File: src/rtl/state_transition_monitor_if.sv
// Bundles the flag level, control inputs and measurement outputs of the
// state transition monitor; master drives state/controls, slave is the monitor.
interface state_transition_monitor_if #(
    parameter int unsigned COUNTER_WIDTH  = 8,
    parameter int unsigned DURATION_WIDTH = 16
);
    logic                      state;
    logic                      clear;
    logic                      interrupt_acknowledge;
    logic                      rising_pulse;
    logic                      falling_pulse;
    logic [COUNTER_WIDTH-1:0]  rising_count;
    logic [COUNTER_WIDTH-1:0]  falling_count;
    logic [DURATION_WIDTH-1:0] high_duration;
    logic [DURATION_WIDTH-1:0] last_high_duration;
    logic                      interrupt;

    modport master (
        output state,
        output clear,
        output interrupt_acknowledge,
        input  rising_pulse,
        input  falling_pulse,
        input  rising_count,
        input  falling_count,
        input  high_duration,
        input  last_high_duration,
        input  interrupt
    );

    modport slave (
        input  state,
        input  clear,
        input  interrupt_acknowledge,
        output rising_pulse,
        output falling_pulse,
        output rising_count,
        output falling_count,
        output high_duration,
        output last_high_duration,
        output interrupt
    );
endinterface

File: src/rtl/state_transition_monitor.sv
// Watches the set-reset flag level: registered edge pulses, saturating edge
// counters, high-period duration measurement and a sticky interrupt.
module state_transition_monitor #(
    parameter int unsigned COUNTER_WIDTH  = 8,
    parameter int unsigned DURATION_WIDTH = 16
) (
    input  logic                         clock,
    input  logic                         reset,
    state_transition_monitor_if.slave    monitor_bus
);
    typedef enum logic {
        LOW  = 1'b0,
        HIGH = 1'b1
    } fsm_state_t;

    localparam logic [COUNTER_WIDTH-1:0]  COUNT_ONE    = COUNTER_WIDTH'(1);
    localparam logic [COUNTER_WIDTH-1:0]  COUNT_MAX    = '1;
    localparam logic [DURATION_WIDTH-1:0] DURATION_ONE = DURATION_WIDTH'(1);
    localparam logic [DURATION_WIDTH-1:0] DURATION_MAX = '1;

    fsm_state_t                fsm_q, fsm_d;
    logic                      rise, fall;

    logic                      rising_pulse_q, rising_pulse_d;
    logic                      falling_pulse_q, falling_pulse_d;
    logic [COUNTER_WIDTH-1:0]  rising_count_q, rising_count_d;
    logic [COUNTER_WIDTH-1:0]  falling_count_q, falling_count_d;
    logic [DURATION_WIDTH-1:0] high_duration_q, high_duration_d;
    logic [DURATION_WIDTH-1:0] last_high_duration_q, last_high_duration_d;
    logic                      interrupt_q, interrupt_d;

    // The FSM register is also the previous-state sample used for edge detection.
    always_comb begin
        fsm_d = fsm_q;
        rise  = 1'b0;
        fall  = 1'b0;
        case (fsm_q)
            LOW: begin
                if (monitor_bus.state) begin
                    fsm_d = HIGH;
                    rise  = 1'b1;
                end
            end
            HIGH: begin
                if (!monitor_bus.state) begin
                    fsm_d = LOW;
                    fall  = 1'b1;
                end
            end
            default: fsm_d = LOW;
        endcase
    end

    always_comb begin
        rising_pulse_d       = rise;
        falling_pulse_d      = fall;
        rising_count_d       = rising_count_q;
        falling_count_d      = falling_count_q;
        high_duration_d      = high_duration_q;
        last_high_duration_d = last_high_duration_q;
        interrupt_d          = interrupt_q;

        if (monitor_bus.clear) begin
            rising_count_d  = '0;
            falling_count_d = '0;
        end else begin
            if (rise && rising_count_q != COUNT_MAX) begin
                rising_count_d = rising_count_q + COUNT_ONE;
            end
            if (fall && falling_count_q != COUNT_MAX) begin
                falling_count_d = falling_count_q + COUNT_ONE;
            end
        end

        // Clear restarts an in-progress measurement rather than abandoning it.
        if (monitor_bus.clear) begin
            high_duration_d = monitor_bus.state ? DURATION_ONE : '0;
        end else if (rise) begin
            high_duration_d = DURATION_ONE;
        end else if (fall) begin
            high_duration_d = '0;
        end else if (fsm_q == HIGH && high_duration_q != DURATION_MAX) begin
            high_duration_d = high_duration_q + DURATION_ONE;
        end

        if (monitor_bus.clear) begin
            last_high_duration_d = '0;
        end else if (fall) begin
            last_high_duration_d = high_duration_q;
        end

        if (monitor_bus.clear) begin
            interrupt_d = 1'b0;
        end else if (rise) begin
            interrupt_d = 1'b1;
        end else if (monitor_bus.interrupt_acknowledge) begin
            interrupt_d = 1'b0;
        end
    end

    always_ff @(posedge clock) begin
        if (reset) begin
            fsm_q                <= LOW;
            rising_pulse_q       <= 1'b0;
            falling_pulse_q      <= 1'b0;
            rising_count_q       <= '0;
            falling_count_q      <= '0;
            high_duration_q      <= '0;
            last_high_duration_q <= '0;
            interrupt_q          <= 1'b0;
        end else begin
            fsm_q                <= fsm_d;
            rising_pulse_q       <= rising_pulse_d;
            falling_pulse_q      <= falling_pulse_d;
            rising_count_q       <= rising_count_d;
            falling_count_q      <= falling_count_d;
            high_duration_q      <= high_duration_d;
            last_high_duration_q <= last_high_duration_d;
            interrupt_q          <= interrupt_d;
        end
    end

    assign monitor_bus.rising_pulse       = rising_pulse_q;
    assign monitor_bus.falling_pulse      = falling_pulse_q;
    assign monitor_bus.rising_count       = rising_count_q;
    assign monitor_bus.falling_count      = falling_count_q;
    assign monitor_bus.high_duration      = high_duration_q;
    assign monitor_bus.last_high_duration = last_high_duration_q;
    assign monitor_bus.interrupt          = interrupt_q;
endmodule
File: src/flat_wrapper.sv
// flat-port wrapper written by rule: the top's interface ports become plain ports
module state_transition_monitor_flat 
#(
    parameter int unsigned COUNTER_WIDTH  = 8,
    parameter int unsigned DURATION_WIDTH = 16
)
  (clock, reset, monitor_bus_state, monitor_bus_clear, monitor_bus_interrupt_acknowledge, monitor_bus_rising_pulse, monitor_bus_falling_pulse, monitor_bus_rising_count, monitor_bus_falling_count, monitor_bus_high_duration, monitor_bus_last_high_duration, monitor_bus_interrupt);
  state_transition_monitor_if #(.COUNTER_WIDTH(COUNTER_WIDTH), .DURATION_WIDTH(DURATION_WIDTH)) monitor_bus_i ();
  input  logic clock;
  input  logic reset;
  input wire logic [$bits(monitor_bus_i.state)-1:0] monitor_bus_state;
  input wire logic [$bits(monitor_bus_i.clear)-1:0] monitor_bus_clear;
  input wire logic [$bits(monitor_bus_i.interrupt_acknowledge)-1:0] monitor_bus_interrupt_acknowledge;
  output wire logic [$bits(monitor_bus_i.rising_pulse)-1:0] monitor_bus_rising_pulse;
  output wire logic [$bits(monitor_bus_i.falling_pulse)-1:0] monitor_bus_falling_pulse;
  output wire logic [$bits(monitor_bus_i.rising_count)-1:0] monitor_bus_rising_count;
  output wire logic [$bits(monitor_bus_i.falling_count)-1:0] monitor_bus_falling_count;
  output wire logic [$bits(monitor_bus_i.high_duration)-1:0] monitor_bus_high_duration;
  output wire logic [$bits(monitor_bus_i.last_high_duration)-1:0] monitor_bus_last_high_duration;
  output wire logic [$bits(monitor_bus_i.interrupt)-1:0] monitor_bus_interrupt;
  assign monitor_bus_i.state = monitor_bus_state;
  assign monitor_bus_i.clear = monitor_bus_clear;
  assign monitor_bus_i.interrupt_acknowledge = monitor_bus_interrupt_acknowledge;
  assign monitor_bus_rising_pulse = monitor_bus_i.rising_pulse;
  assign monitor_bus_falling_pulse = monitor_bus_i.falling_pulse;
  assign monitor_bus_rising_count = monitor_bus_i.rising_count;
  assign monitor_bus_falling_count = monitor_bus_i.falling_count;
  assign monitor_bus_high_duration = monitor_bus_i.high_duration;
  assign monitor_bus_last_high_duration = monitor_bus_i.last_high_duration;
  assign monitor_bus_interrupt = monitor_bus_i.interrupt;
  state_transition_monitor #(.COUNTER_WIDTH(COUNTER_WIDTH), .DURATION_WIDTH(DURATION_WIDTH)) u_core (.clock(clock), .reset(reset), .monitor_bus(monitor_bus_i));
endmodule
File: config.mk
export PLATFORM = ihp-sg13g2
export DESIGN_NAME = state_transition_monitor_flat
export DESIGN_NICKNAME = d
export VERILOG_FILES = /design/src/rtl/state_transition_monitor_if.sv /design/src/rtl/state_transition_monitor.sv /design/src/flat_wrapper.sv
export SDC_FILE = /design/constraint.sdc
export NUM_CORES = 1
export LEC_CHECK = 0
export ABC_AREA = 1
export BUFFER_PORTS_ARGS = -buffer_cell sg13g2_buf_4
export CAP_MARGIN = 20
export CORE_UTILIZATION = 54
export DETAILED_ROUTE_END_ITERATION = 10
export GPL_TIMING_DRIVEN = 1
export PLACE_DENSITY = 0.81
export SLEW_MARGIN = 30
export SYNTH_ARGS = -nofsm -noshare
export SYNTH_HDL_FRONTEND = slang
export SYNTH_SLANG_ARGS = --single-unit
File: constraint.sdc
create_clock -name clock -period 2.1 [get_ports clock]
set_input_delay 0.315 -clock clock [delete_from_list [all_inputs] [get_ports clock]]
set_output_delay 0.315 -clock clock [all_outputs]
set_load 0.05 [all_outputs]
Word-level counts from Yosys, hierarchy flattened --
Index checks and enable logic that the tools add are counted.
Word-level totals: flip-flop bits (word level) 52, input bits 5, output and inout port bits 51
Operators by class: $add $sub $neg 3, equal/unequal tests 3, muxes and demuxes 11, reductions and logical operators 6
Operators with widths (count):
- 2-to-1 mux 16 bit | 4
- adder 16 x 1 -> 16 bit (second input constant) | 1
- adder 8 x 1 -> 8 bit (second input constant) | 2
- != test 16 bit (second input constant) | 1
- != test 8 bit (second input constant) | 2
- 2-to-1 mux 1 bit | 7
- nonzero test 4 bit | 1
- logical AND 1 bit | 3
- nonzero test 2 bit | 1
- OR reduction 2 bit | 1

Longest topological paths before layout --
Gate-level depths: netlist (run 1).
word-level depth 6, depth in mapped cells 13, mapped depth without buffers 13

Worst setup path after synthesis (run 1) --
Ideal clock, no wire load.
path type register -> register, start register u_core.high_duration_q[1] (netlist: u_core.monitor_bus.high_duration[1]), end register u_core.high_duration_q[1] (netlist: u_core.monitor_bus.high_duration[1]), setup time 0.124 ns, arrival 1.635 ns, path slack 0.341 ns, cell stages (with the launch flop) 12, path buffers 1, cells stage by stage dfrbpq_1 -> nand2_2 -> nor3_2 -> nand4_1 -> nor3_2 -> nand4_1 -> nor3_2 -> nand3_1 -> nand2_2 -> buf_8 -> nand3_1 -> a21oi_1
On the way: cells in the longest elaborated chain, start to end 5, elaborated cells on any way between the ends 8, those cells by class 1 x add/sub; 1 x eq/ne; 4 x mux; 2 x reduce/logical
RTL lines:
- start, declared | RTL line state_transition_monitor.sv:28 | logic [DURATION_WIDTH-1:0] high_duration_q, high_duration_d;
- start signal, assigned | RTL line state_transition_monitor.sv:117 | high_duration_q <= high_duration_d;
- adder 16 x 1 -> 16 bit | RTL line state_transition_monitor.sv:83 | high_duration_d = high_duration_q + DURATION_ONE;
- 2-to-1 mux 16 bit | RTL line state_transition_monitor.sv:82 | end else if (fsm_q == HIGH && high_duration_q != DURATION_MAX) begin
- 2-to-1 mux 16 bit | RTL line state_transition_monitor.sv:80 | end else if (fall) begin
- 2-to-1 mux 16 bit | RTL line state_transition_monitor.sv:78 | end else if (rise) begin
- 2-to-1 mux 16 bit | RTL line state_transition_monitor.sv:76 | if (monitor_bus.clear) begin
Parallel ways exist; a longest one is shown, timed or not. The select of a mux whose other input is x is not followed. A chain may end at the register's enable or synchronous reset.

Worst setup path after layout (run 1) --
start register u_core.high_duration_q[1] (netlist: u_core.monitor_bus.high_duration[1]), end register u_core.high_duration_q[6] (netlist: u_core.monitor_bus.high_duration[6])
Same word-level chain as after synthesis.

==> run_results.csv, run 1 <==
group,metric,value,unit
power_and_ir_drop,clkPwrFrac,20.5,%
power_and_ir_drop,power_frac_comb,5.2,%
critical_path,crit_path_max_fanout,6,
cts,cts_buffers,9,
power_and_ir_drop,power.switching,0.2831,mW
floorplan,fp-row-count,23,
route,postRouteAntennaNets,0,
critical_path,critPathLaunchType,"flop",
floorplan,core,7762,sq um
timing,fin_worst_skew,5.288,ps
timing,setup_viol,0,
logic_synthesis,avgSynthCellArea,15.94,sq um
route,vias,2027,
final_layout,seqCellArea,2547,sq um
timing,slew_headroom,89.91,%
logic_synthesis,syn_inst,273,
logic_synthesis,ys_warn_count,1,
cts,clk_latency,230,ps
timing,max_freq,535.3,MHz
route,drt_iter0_drc,83,
cts,clk_path_buf_depth,2,
final_layout,multiInputGateArea,1488,sq um
final_layout,insertedDiodeCount,0,
outcome,status,"complete, no violations",
min_path,holdPathStages,2,
place,dp_hpwl,6128,um
route,via_per_inst,5.106,
timing,min_period_over_period,88.96,%
route,drt_first_pass_iters,4,
timing,drv_fanout,0,
route,remaining_drc_errors,0,
final_layout,fin_area,5697,sq um
power_and_ir_drop,power_frac_seq,74.3,%
logic_synthesis,ys_seq_elements,52,
power_and_ir_drop,switching_share,15.51,%
cts,htreeDepth,3,
cts,cts_tree,"built",
cts,cts_root_buf,"buf_4",
global_routing,antenna_found_initial,0,
power_and_ir_drop,irDropWorstVdd,2.093,mV
global_routing,gr-usage-all-layers,7.028,%
global_routing,grt_pass1_vias,2030,
global_routing,grt_pass1_wl,12310,um
floorplan,dieWidth,124.8,um
final_layout,final_util,73.40,%
timing,rsz0062_at_grt,"false",
timing,hold_viol,0,
cts,cts.sinks,52,
floorplan,dieHeight,124.8,um
power_and_ir_drop,internal-power,1.542,mW
place,place_congestion,0.4879,
critical_path,crit_arrival,1980,ps
critical_path,r2r_cells,13,
logic_synthesis,synth-seq-area-share,58.52,%
logic_synthesis,synth_top_area_share,58.52,%
route,wire_per_inst,18.96,um
global_routing,overflow,0,
critical_path,end_kind,"flop",
place,io_buffers,55,
critical_path,cp.required,2210,ps
timing,worst_slew_pin_slew,253.0,ps
job,cap_viol_max_count,0,
global_routing,grt_max_degree,9,
power_and_ir_drop,finalPower,1.825,mW
floorplan,start_util,56.08,%
min_path,hold_path_class,"input port to flop",
floorplan,io_pins,56,
critical_path,critPathKind,"flop to flop",
timing,finalSetupTns,0,ps
final_layout,fin_nets,400,
logic_synthesis,synth_area_leaders,"dfrbpq_1 (59%), a21oi_1 (8.1%), nor2_1 (6.2%)",
final_layout,synthToLayoutAreaGrowth,30.89,%
logic_synthesis,synth_area,4353,sq um
floorplan,die_area,15570,sq um
route,postRouteWirelength,7527,um
power_and_ir_drop,static-leakage-power,154.7,nW
cts,clk_pin_slew,50,ps
timing,finalMaxSlewViolations,0,
final_layout,fill_cells,393,
logic_synthesis,yosysUniqueCellTypes,22,
timing,period_needed,1868,ps
place,place_area,5534,sq um
cts,ctsHoldBuffers,0,
final_layout,layout-drive-gt1-share,18.89,%
floorplan,n_tap_cell,0,
power_and_ir_drop,power_per_cell_area,320.3,nW/um^2
logic_synthesis,synth_top_area_cell,"dfrbpq_1",
-- critical path, stage by stage, from the launching register on --
cell      delay [ps]
dfrbpq_1         260
nand2_2           90
nor3_2           110
nand4_1          200
nor3_2           140
nand4_1          250
nor3_2           150
nand3_1          150
nand2_2           90
inv_4             50
buf_1            110
nand2b_2          40
nand2_1           50
nor2_1            60
-- cell type report --
cell class | instances | area share (%)
tie | 52 | 6.624
clock buffer | 9 | 2.293
inverter | 42 | 4.140
timing repair buffer | 68 | 15.73
sequential | 52 | 44.71
multi-input combinational | 170 | 26.11
clock inverter | 4 | 0.3822
-- metrics by stage --
stage | std cells | hold slack, ps | setup slack [ps]
6_report | 397 | 241.8 | 231.8
5_1_grt | 397 | 220.8 | 23.72
4_1_cts | 396 | 232.2 | 205.4
3_5_place_dp | 383 | 290.0 | 230.4
3_3_place_gp | 383 | 296.5 | 322.2
2_1_floorplan | 324 | 336.9 | 341.1
-- Yosys cell counts --
cell type / number
buf_8: 1
nand2_1: 21
inv_1: 40
inv_2: 1
nand2b_2: 1
nor3_2: 3
xor2_1: 1
a21oi_1: 39
nand3_1: 8
o21ai_1: 27
tiehi: 1
nor2_1: 37
xnor2_1: 1
inv_4: 1
nor2b_1: 6
nor3_1: 15
dfrbpq_1: 52
nand4_1: 3
nand2_2: 3
a22oi_1: 1
nand2b_1: 4
buf_1: 7
-- cells in the final DEF, fill, tap and decap left out --
master     n
inv_2      1
nand2_1   21
buf_2      2
a22oi_1    1
nor2_1    37
o21ai_1   27
tiehi     52
xor2_1     1
buf_4     64
a21oi_1   39
buf_1     11
nand3_1    8
nand2b_2   1
xnor2_1    1
dfrbpq_1  52
inv_1     44
nor2b_1    6
nand2b_1   4
nand2_2    3
nor3_2     3
nand4_1    3
nor3_1    15
inv_4      1
-- sequential cells by signal, indices dropped and copies added, names as in the netlist --
signal / cells
u_core.monitor_bus.interrupt: 1
u_core.monitor_bus.falling_count: 8
u_core.fsm_q: 1
u_core.monitor_bus.last_high_duration: 16
u_core.monitor_bus.rising_count: 8
u_core.monitor_bus.high_duration: 16
u_core.monitor_bus.falling_pulse: 1
u_core.monitor_bus.rising_pulse: 1
-- per-layer routing --
layer	routed length (um)	part of all wire [%]	up-vias	global-route usage [%]
Metal3	3171	42	44	10.17
Metal5	0	0	-	0
Metal1	-	-	1125	-
Metal4	193	2.6	0	0
Metal2	4162	55	858	19.11
-- final timing paths --
kind	start	to	slack (ps)
worst max-delay path	u_core.monitor_bus.high_duration[1]	u_core.monitor_bus.high_duration[6]	230
worst min register to register	u_core.monitor_bus.high_duration[3]	u_core.monitor_bus.high_duration[3]	310
worst min-delay path	reset	u_core.monitor_bus.high_duration[2]	240
worst max register to register	u_core.monitor_bus.high_duration[1]	u_core.monitor_bus.high_duration[6]	230
-- power groups by stage --
stage	sequential, mW	combinational, mW	clock (mW)
global route	1.35	0.106	0.422
global placement	1.37	0.0926	0
finish	1.36	0.0957	0.373
detailed placement	1.38	0.0942	0
floorplan	1.39	0.0444	0
CTS	1.36	0.0947	0.385
-- logic make-up after synthesis --
family	Yosys count	synth area share, %
AO/OA/AOI/OAI	67	14.01
XOR/XNOR	2	0.6670
buffers and inverters	50	7.128
flip-flops	52	58.52
other	1	0.1667
AND/OR/NAND/NOR	101	19.51
-- what timing repair did --
action | 4_1_cts | 5_1_grt
hold endpoints to repair | 0 | 0
endpoints found under the setup margin | 0 | 13
setup buffers | 0 | 1
resized for setup | 0 | 2
No activity file was read; power rests on OpenSTA's default activity.
==> run 2: changes to the inputs <==
--- a/config.mk
+++ b/config.mk
@@ -5,10 +5,9 @@
 export SDC_FILE = /design/constraint.sdc
 export NUM_CORES = 1
 export LEC_CHECK = 0
-export ABC_AREA = 1
 export BUFFER_PORTS_ARGS = -buffer_cell sg13g2_buf_4
 export CAP_MARGIN = 20
-export CORE_UTILIZATION = 54
+export CORE_UTILIZATION = 55
 export DETAILED_ROUTE_END_ITERATION = 10
 export GPL_TIMING_DRIVEN = 1
 export PLACE_DENSITY = 0.81
==> run 2 against run 1 <==
Register-to-register slack better by 430 ps. Global-route usage is 0.73 points higher. Synthesized area is 7.3% higher. Clock skew is 1.8 ps higher. Synthesized cell count is 1.8% higher. Largest power group unchanged. Final area is 4.7% higher. Critical path type unchanged. Critical path depth is 8 lower. Highest routed layer unchanged.
==> run_results.csv, run 2 <==
group,metric,value,unit
final_layout,layout-drive-gt1-share,17.88,%
timing,slew_headroom,86.94,%
logic_synthesis,synth_commonest_cells,"dfrbpq_1 (52), a21oi_1 (44), nand2_1 (43), nor2_1 (18), o21ai_1 (16)",
route,drt_iter0_drc,173,
timing,drv_fanout,0,
min_path,min_to,"u_core.monitor_bus.high_duration[0]",
timing,rsz0062_at_grt,"false",
timing,min_period_over_period,68.38,%
floorplan,start_util,56.17,%
power_and_ir_drop,power_per_cell_area,300.1,nW/um^2
global_routing,gr-usage-all-layers,7.760,%
floorplan,die_area,16170,sq um
route,postRouteWirelength,8716,um
global_routing,grt.metal2_usage,20.58,%
global_routing,antenna_found_initial,0,
final_layout,fill_cells,398,
timing,hold_viol,0,
floorplan,core,8317,sq um
critical_path,r2r_start,"u_core.monitor_bus.high_duration[10]",
place,dp_hpwl,6782,um
logic_synthesis,syn_inst,278,
job,cap_viol_max_count,0,
cts,cts_setup_buffers,0,
global_routing,overflow,0,
global_routing,grt_pass1_wl,14030,um
critical_path,r2r-end,"u_core.monitor_bus.high_duration[0]",
cts,clk_latency,230,ps
logic_synthesis,yosysUniqueCellTypes,30,
route,drt_first_pass_iters,5,
cts,cts.sinks,52,
timing,fin_hold_ws,225.1,ps
logic_synthesis,synth_area,4672,sq um
global_routing,gr-max-usage-layer,"Metal2",
timing,setup_viol,0,
critical_path,cp.required,2210,ps
route,vias,2222,
timing,worst_slew_pin_slew,327.4,ps
critical_path,critPathLaunchType,"flop",
timing,finalMaxSlewViolations,0,
place,place_inst,384,
final_layout,insertedDiodeCount,0,
critical_path,r2r_cells,5,
cts,ctsHoldBuffers,0,
min_path,hold_path_class,"input port to flop",
cts,cts_root_buf,"buf_4",
logic_synthesis,synth-seq-area-share,54.52,%
logic_synthesis,synth_top_area_share,54.52,%
route,remaining_drc_errors,0,
timing,max_freq,696.4,MHz
cts,clk_pin_slew,50,ps
power_and_ir_drop,static-leakage-power,177.5,nW
logic_synthesis,avgSynthCellArea,16.81,sq um
critical_path,crit_path_max_fanout,8,
place,io_buffers,55,
min_path,holdPathStages,2,
critical_path,crit_arrival,1550,ps
final_layout,seqCellArea,2547,sq um
final_layout,multiInputGateArea,1965,sq um
floorplan,io_pins,56,
floorplan,n_tap_cell,0,
cts,clk_path_buf_depth,2,
timing,fin_worst_skew,7.124,ps
floorplan,fp-row-count,24,
logic_synthesis,synth_top_area_cell,"dfrbpq_1",
logic_synthesis,ys_seq_elements,52,
final_layout,fin_nets,400,
route,wire_per_inst,21.95,um
logic_synthesis,synth_area_leaders,"dfrbpq_1 (55%), a21oi_1 (8.5%), nand2_1 (6.7%)",
timing,period_needed,1436,ps
timing,finalSetupTns,0,ps
place,place_congestion,0.4855,
route,via_per_inst,5.597,
min_path,min_from,"reset",
floorplan,dieHeight,127.2,um
cts,cts_tree,"built",
cts,htreeDepth,3,
route,postRouteAntennaNets,0,
logic_synthesis,yosys_most_used_dff,"dfrbpq_1",
critical_path,critPathKind,"flop to flop",
critical_path,end_kind,"flop",
logic_synthesis,yosysMostFrequentCell,"dfrbpq_1",
global_routing,use_metal3,11.55,%
final_layout,synthToLayoutAreaGrowth,27.73,%
outcome,status,"complete, no violations",
global_routing,grt_max_degree,9,
power_and_ir_drop,irDropWorstVdd,3.278,mV
critical_path,reg2reg_slack,660,ps
final_layout,layoutNonFillerInstCount,397,
floorplan,dieWidth,127.2,um
logic_synthesis,ys_warn_count,1,
cts,cts_buffers,9,
cts,ctsResizeCount,0,
final_layout,most-common-layout-cells,"buf_4 (64), dfrbpq_1 (52), tiehi (52)",
global_routing,grt_pass1_vias,2225,
global_routing,grt.metal4_usage,0.02969,%
final_layout,final_common_cell,"buf_4",
## run 2: changes by cell type after synthesis, moves of 4 or more
cell,previous run,this run
or3_2,0,5
inv_1,40,6
or3_1,0,9
nand2_1,21,43
nand2b_1,4,8
a21oi_1,39,44
o21ai_1,27,16
nand4_1,3,8
nor2_1,37,18
and4_1,0,6
nor3_1,15,10
## run 2: report_power, final
group | total (mW) | switching (mW) | internal (mW)
combinational | 0.0670 | 0.0473 | 0.0197
sequential | 1.35 | 0.00472 | 1.34
clock | 0.379 | 0.215 | 0.164
total | 1.79 | 0.267 | 1.52
## run 2: metrics by stage
stage	total power [mW]	area, sq um	setup WS (ps)	utilization, %
floorplan	1.409	5042	771.8	-
global placement	1.429	5815	724.4	69.92
detailed placement	1.430	5815	688.2	69.92
CTS	1.800	5968	689.2	71.75
global route	1.841	5968	523.1	71.75
finish	1.791	5968	663.9	71.75
## run 2: final cells by class
cell class              instances  area share (%)
clock buffers                   9           2.189
clock inverters                 4          0.3649
inverters                       6          0.5473
multi-input cells             206           32.93
flip-flops and latches         52           42.69
tie cells                      52           6.324
repair buffers                 68           14.96
## run 2: cells by family after synthesis
kind of cell	count (synthesis)	share of synthesized area (%)
buffers and inverters	19	3.262
other	1	0.1553
muxes	2	0.7767
and+or+nand+nor	139	28.12
xor gates and xnor gates	4	1.243
DFF	52	54.52
AOI/OAI and AO/OA	61	11.92
## run 2: how the worst max path moves through the flow
| stage | start | to | slack (ps) | depth (start not counted) |
|---|---|---|---|---|
| after floorplan | u_core.monitor_bus.high_duration[10] | u_core.monitor_bus.high_duration[0] | 770 | 5 |
| after global routing | u_core.monitor_bus.high_duration[10] | u_core.monitor_bus.high_duration[0] | 520 | 5 |
| after CTS | u_core.monitor_bus.high_duration[10] | u_core.monitor_bus.high_duration[0] | 690 | 5 |
| final | u_core.monitor_bus.high_duration[10] | u_core.monitor_bus.high_duration[0] | 660 | 5 |
| after detailed placement | monitor_bus_state | u_core.monitor_bus.high_duration[9] | 690 | 7 |
| after global placement | monitor_bus_state | u_core.monitor_bus.high_duration[9] | 720 | 7 |
## run 2: routing by layer
layer | part of all wire [%] | wire, um | vias to the layer above
Metal4 | 2.1 | 184 | 0
Metal2 | 56 | 4864 | 990
Metal3 | 42 | 3667 | 38
Metal1 | - | - | 1194
Metal5 | 0 | 0 | -
## run 2: critical path, cell delays in order, from the launching register on
cell,delay (ps)
dfrbpq_1,270
nand4_1,330
nor4_2,280
buf_1,210
nand4_1,140
a21oi_1,90
==> run 3: changes to the inputs <==
--- a/config.mk
+++ b/config.mk
@@ -7,10 +7,10 @@
 export LEC_CHECK = 0
 export BUFFER_PORTS_ARGS = -buffer_cell sg13g2_buf_4
 export CAP_MARGIN = 20
-export CORE_UTILIZATION = 55
+export CORE_UTILIZATION = 50
 export DETAILED_ROUTE_END_ITERATION = 10
 export GPL_TIMING_DRIVEN = 1
-export PLACE_DENSITY = 0.81
+export PLACE_DENSITY = 0.78
 export SLEW_MARGIN = 30
 export SYNTH_ARGS = -nofsm -noshare
 export SYNTH_HDL_FRONTEND = slang
==> constraint.sdc (replaced) <==
create_clock -name clock -period 1.3 [get_ports clock]
set_input_delay 0.195 -clock clock [delete_from_list [all_inputs] [get_ports clock]]
set_output_delay 0.195 -clock clock [all_outputs]
set_load 0.05 [all_outputs]
==> run 3 against run 2 <==
Total power rose by 64%. Sequential share of layout area fell by 0.98 points. Clock skew about the same. Worst setup slack worse by 600 ps. First-iteration DRC count decreased by 20%. Critical path type unchanged. Largest power group unchanged.
==> run_results.csv, run 3 (synthesis results as in run 2) <==
group,metric,value,unit
route,remaining_drc_errors,0,
critical_path,cp.required,1410,ps
route,drt_iter0_drc,138,
floorplan,start_util,51.50,%
final_layout,fin_nets,417,
place,place_ws,70.84,ps
cts,clk_pin_slew,50,ps
timing,fin_hold_ws,103.2,ps
route,metal3_length,3743,um
cts,cts_tree,"built",
job,cap_viol_max_count,0,
global_routing,grt_max_degree,9,
final_layout,synthToLayoutAreaGrowth,31.18,%
critical_path,crit_buf_inv,1,
floorplan,fp-row-count,25,
final_layout,most-common-layout-cells,"buf_4 (64), tiehi (52), dfrbpq_1 (47)",
floorplan,die_area,17340,sq um
floorplan,core,9072,sq um
critical_path,critPathMostFrequentCell,"nand4_1",
power_and_ir_drop,power_frac_comb,3.8,%
place,io_buffers,55,
critical_path,end_kind,"flop",
timing,slew_headroom,87.49,%
final_layout,insertedDiodeCount,0,
critical_path,crit_slowest_cell,"dfrbpq_1",
global_routing,grt_pass1_vias,2309,
floorplan,dieWidth,131.7,um
final_layout,layoutNonFillerInstCount,417,
critical_path,crit_path_max_fanout,6,
timing,worst_slew_pin_slew,313.6,ps
timing,setup_viol,0,
timing,max_freq,811.4,MHz
timing,finalWorstSetupSlack,67.52,ps
global_routing,gr-usage-all-layers,7.195,%
final_layout,layout-drive-gt1-share,19.18,%
route,wl_metal4,258,um
floorplan,io_pins,56,
cts,ctsHoldBuffers,0,
route,wire_per_inst,20.86,um
route,via_per_inst,5.492,
route,wl_metal2,4698,um
timing,drv_fanout,0,
place,place_congestion,0.5069,
route,drt_first_pass_iters,4,
power_and_ir_drop,clkPwrFrac,22.1,%
timing,hold_viol,0,
cts,clk_path_buf_depth,2,
global_routing,antenna_found_initial,0,
outcome,status,"complete, no violations",
critical_path,critPathKind,"flop to flop",
place,dp_hpwl,6861,um
power_and_ir_drop,static-leakage-power,212.1,nW
critical_path,max_stage_delay,260,ps
cts,htreeDepth,3,
route,postRouteAntennaNets,0,
power_and_ir_drop,power_frac_seq,74.2,%
place,place_inst,397,
power_and_ir_drop,power.switching,0.4398,mW
route,postRouteWirelength,8699,um
cts,clk_latency,230,ps
floorplan,n_tap_cell,0,
critical_path,cp_top_family,"simple AND/OR/NAND/NOR gates",
critical_path,path_cells,"nand4_1, nor4_2, buf_1, nand4_1, a21oi_1",
critical_path,critPathLaunchType,"flop",
cts,cts_root_buf,"buf_4",
power_and_ir_drop,power_per_cell_area,478.1,nW/um^2
timing,finalSetupTns,0,ps
global_routing,overflow,0,
timing,finalMaxSlewViolations,0,
timing,period_needed,1232,ps
floorplan,dieHeight,131.7,um
final_layout,final_common_cell,"buf_4",
timing,fin_worst_skew,6.819,ps
power_and_ir_drop,switching_share,15.01,%
cts,cts_buffers,9,
power_and_ir_drop,internal-power,2.491,mW
route,vias,2290,
critical_path,crit_arrival,1340,ps
global_routing,grt_pass1_wl,14270,um
timing,min_period_over_period,94.81,%
min_path,hold_path_class,"input port to flop",
cts,cts.sinks,52,
power_and_ir_drop,irDropWorstVdd,7.519,mV
==> run 3: changes by cell type in the layout (fill, tap and decap cells not counted) <==
cell	before	now
buf_1	13	29
buf_2	0	4
dfrbpq_1	52	47
dfrbpq_2	0	5
==> run 3: layout make-up <==
class,count,area (sq um)
Sequential cell,52,2556
Timing Repair Buffer,85,1023
Inverter,6,32.66
Fill cell,469,2943
Clock inverter,4,21.77
Tie cell,52,377.4
Multi-Input combinational cell,206,1965
Clock buffer,12,152.4
==> run 3: path summary, 6_finish.rpt <==
kind,from,end,slack [ps],cells after the start
hold / removal,reset,u_core.fsm_q,100,2
setup reg to reg,u_core.monitor_bus.high_duration[8],u_core.monitor_bus.high_duration[0],70,5
hold reg to reg,u_core.monitor_bus.last_high_duration[2],u_core.monitor_bus.last_high_duration[2],300,2
setup / recovery,u_core.monitor_bus.high_duration[8],u_core.monitor_bus.high_duration[0],70,5
==> run 3: through the flow <==
step                      utilization (%)  area, sq um  total power, mW
final                               67.56         6129            2.930
after global routing                67.56         6129            3.022
after CTS                           67.18         6095            2.956
after detailed placement            65.26         5920            2.313
after global placement              65.26         5920            2.313
after floorplan                         -         5049            2.276
==> run 3: power by group through the flow <==
stage / Sequential, mW / Clock [mW] / Combinational (mW)
finish: 2.17 / 0.647 / 0.110
global route: 2.17 / 0.729 / 0.124
CTS: 2.17 / 0.676 / 0.109
detailed placement: 2.21 / 0 / 0.108
global placement: 2.21 / 0 / 0.108
floorplan: 2.22 / 0 / 0.0597
==> run 3: metal layers <==
layer,global-route usage [%],vias to the layer above,share of wire [%]
Metal3,10.73,48,43
Metal5,0,-,0
Metal4,0,0,3.0
Metal1,-,1239,-
Metal2,19.12,1003,54
==> run 3: what timing repair did <==
action,in CTS,in global routing
setup endpoints to repair,0,5
gates resized for setup,0,2
setup buffers,0,4
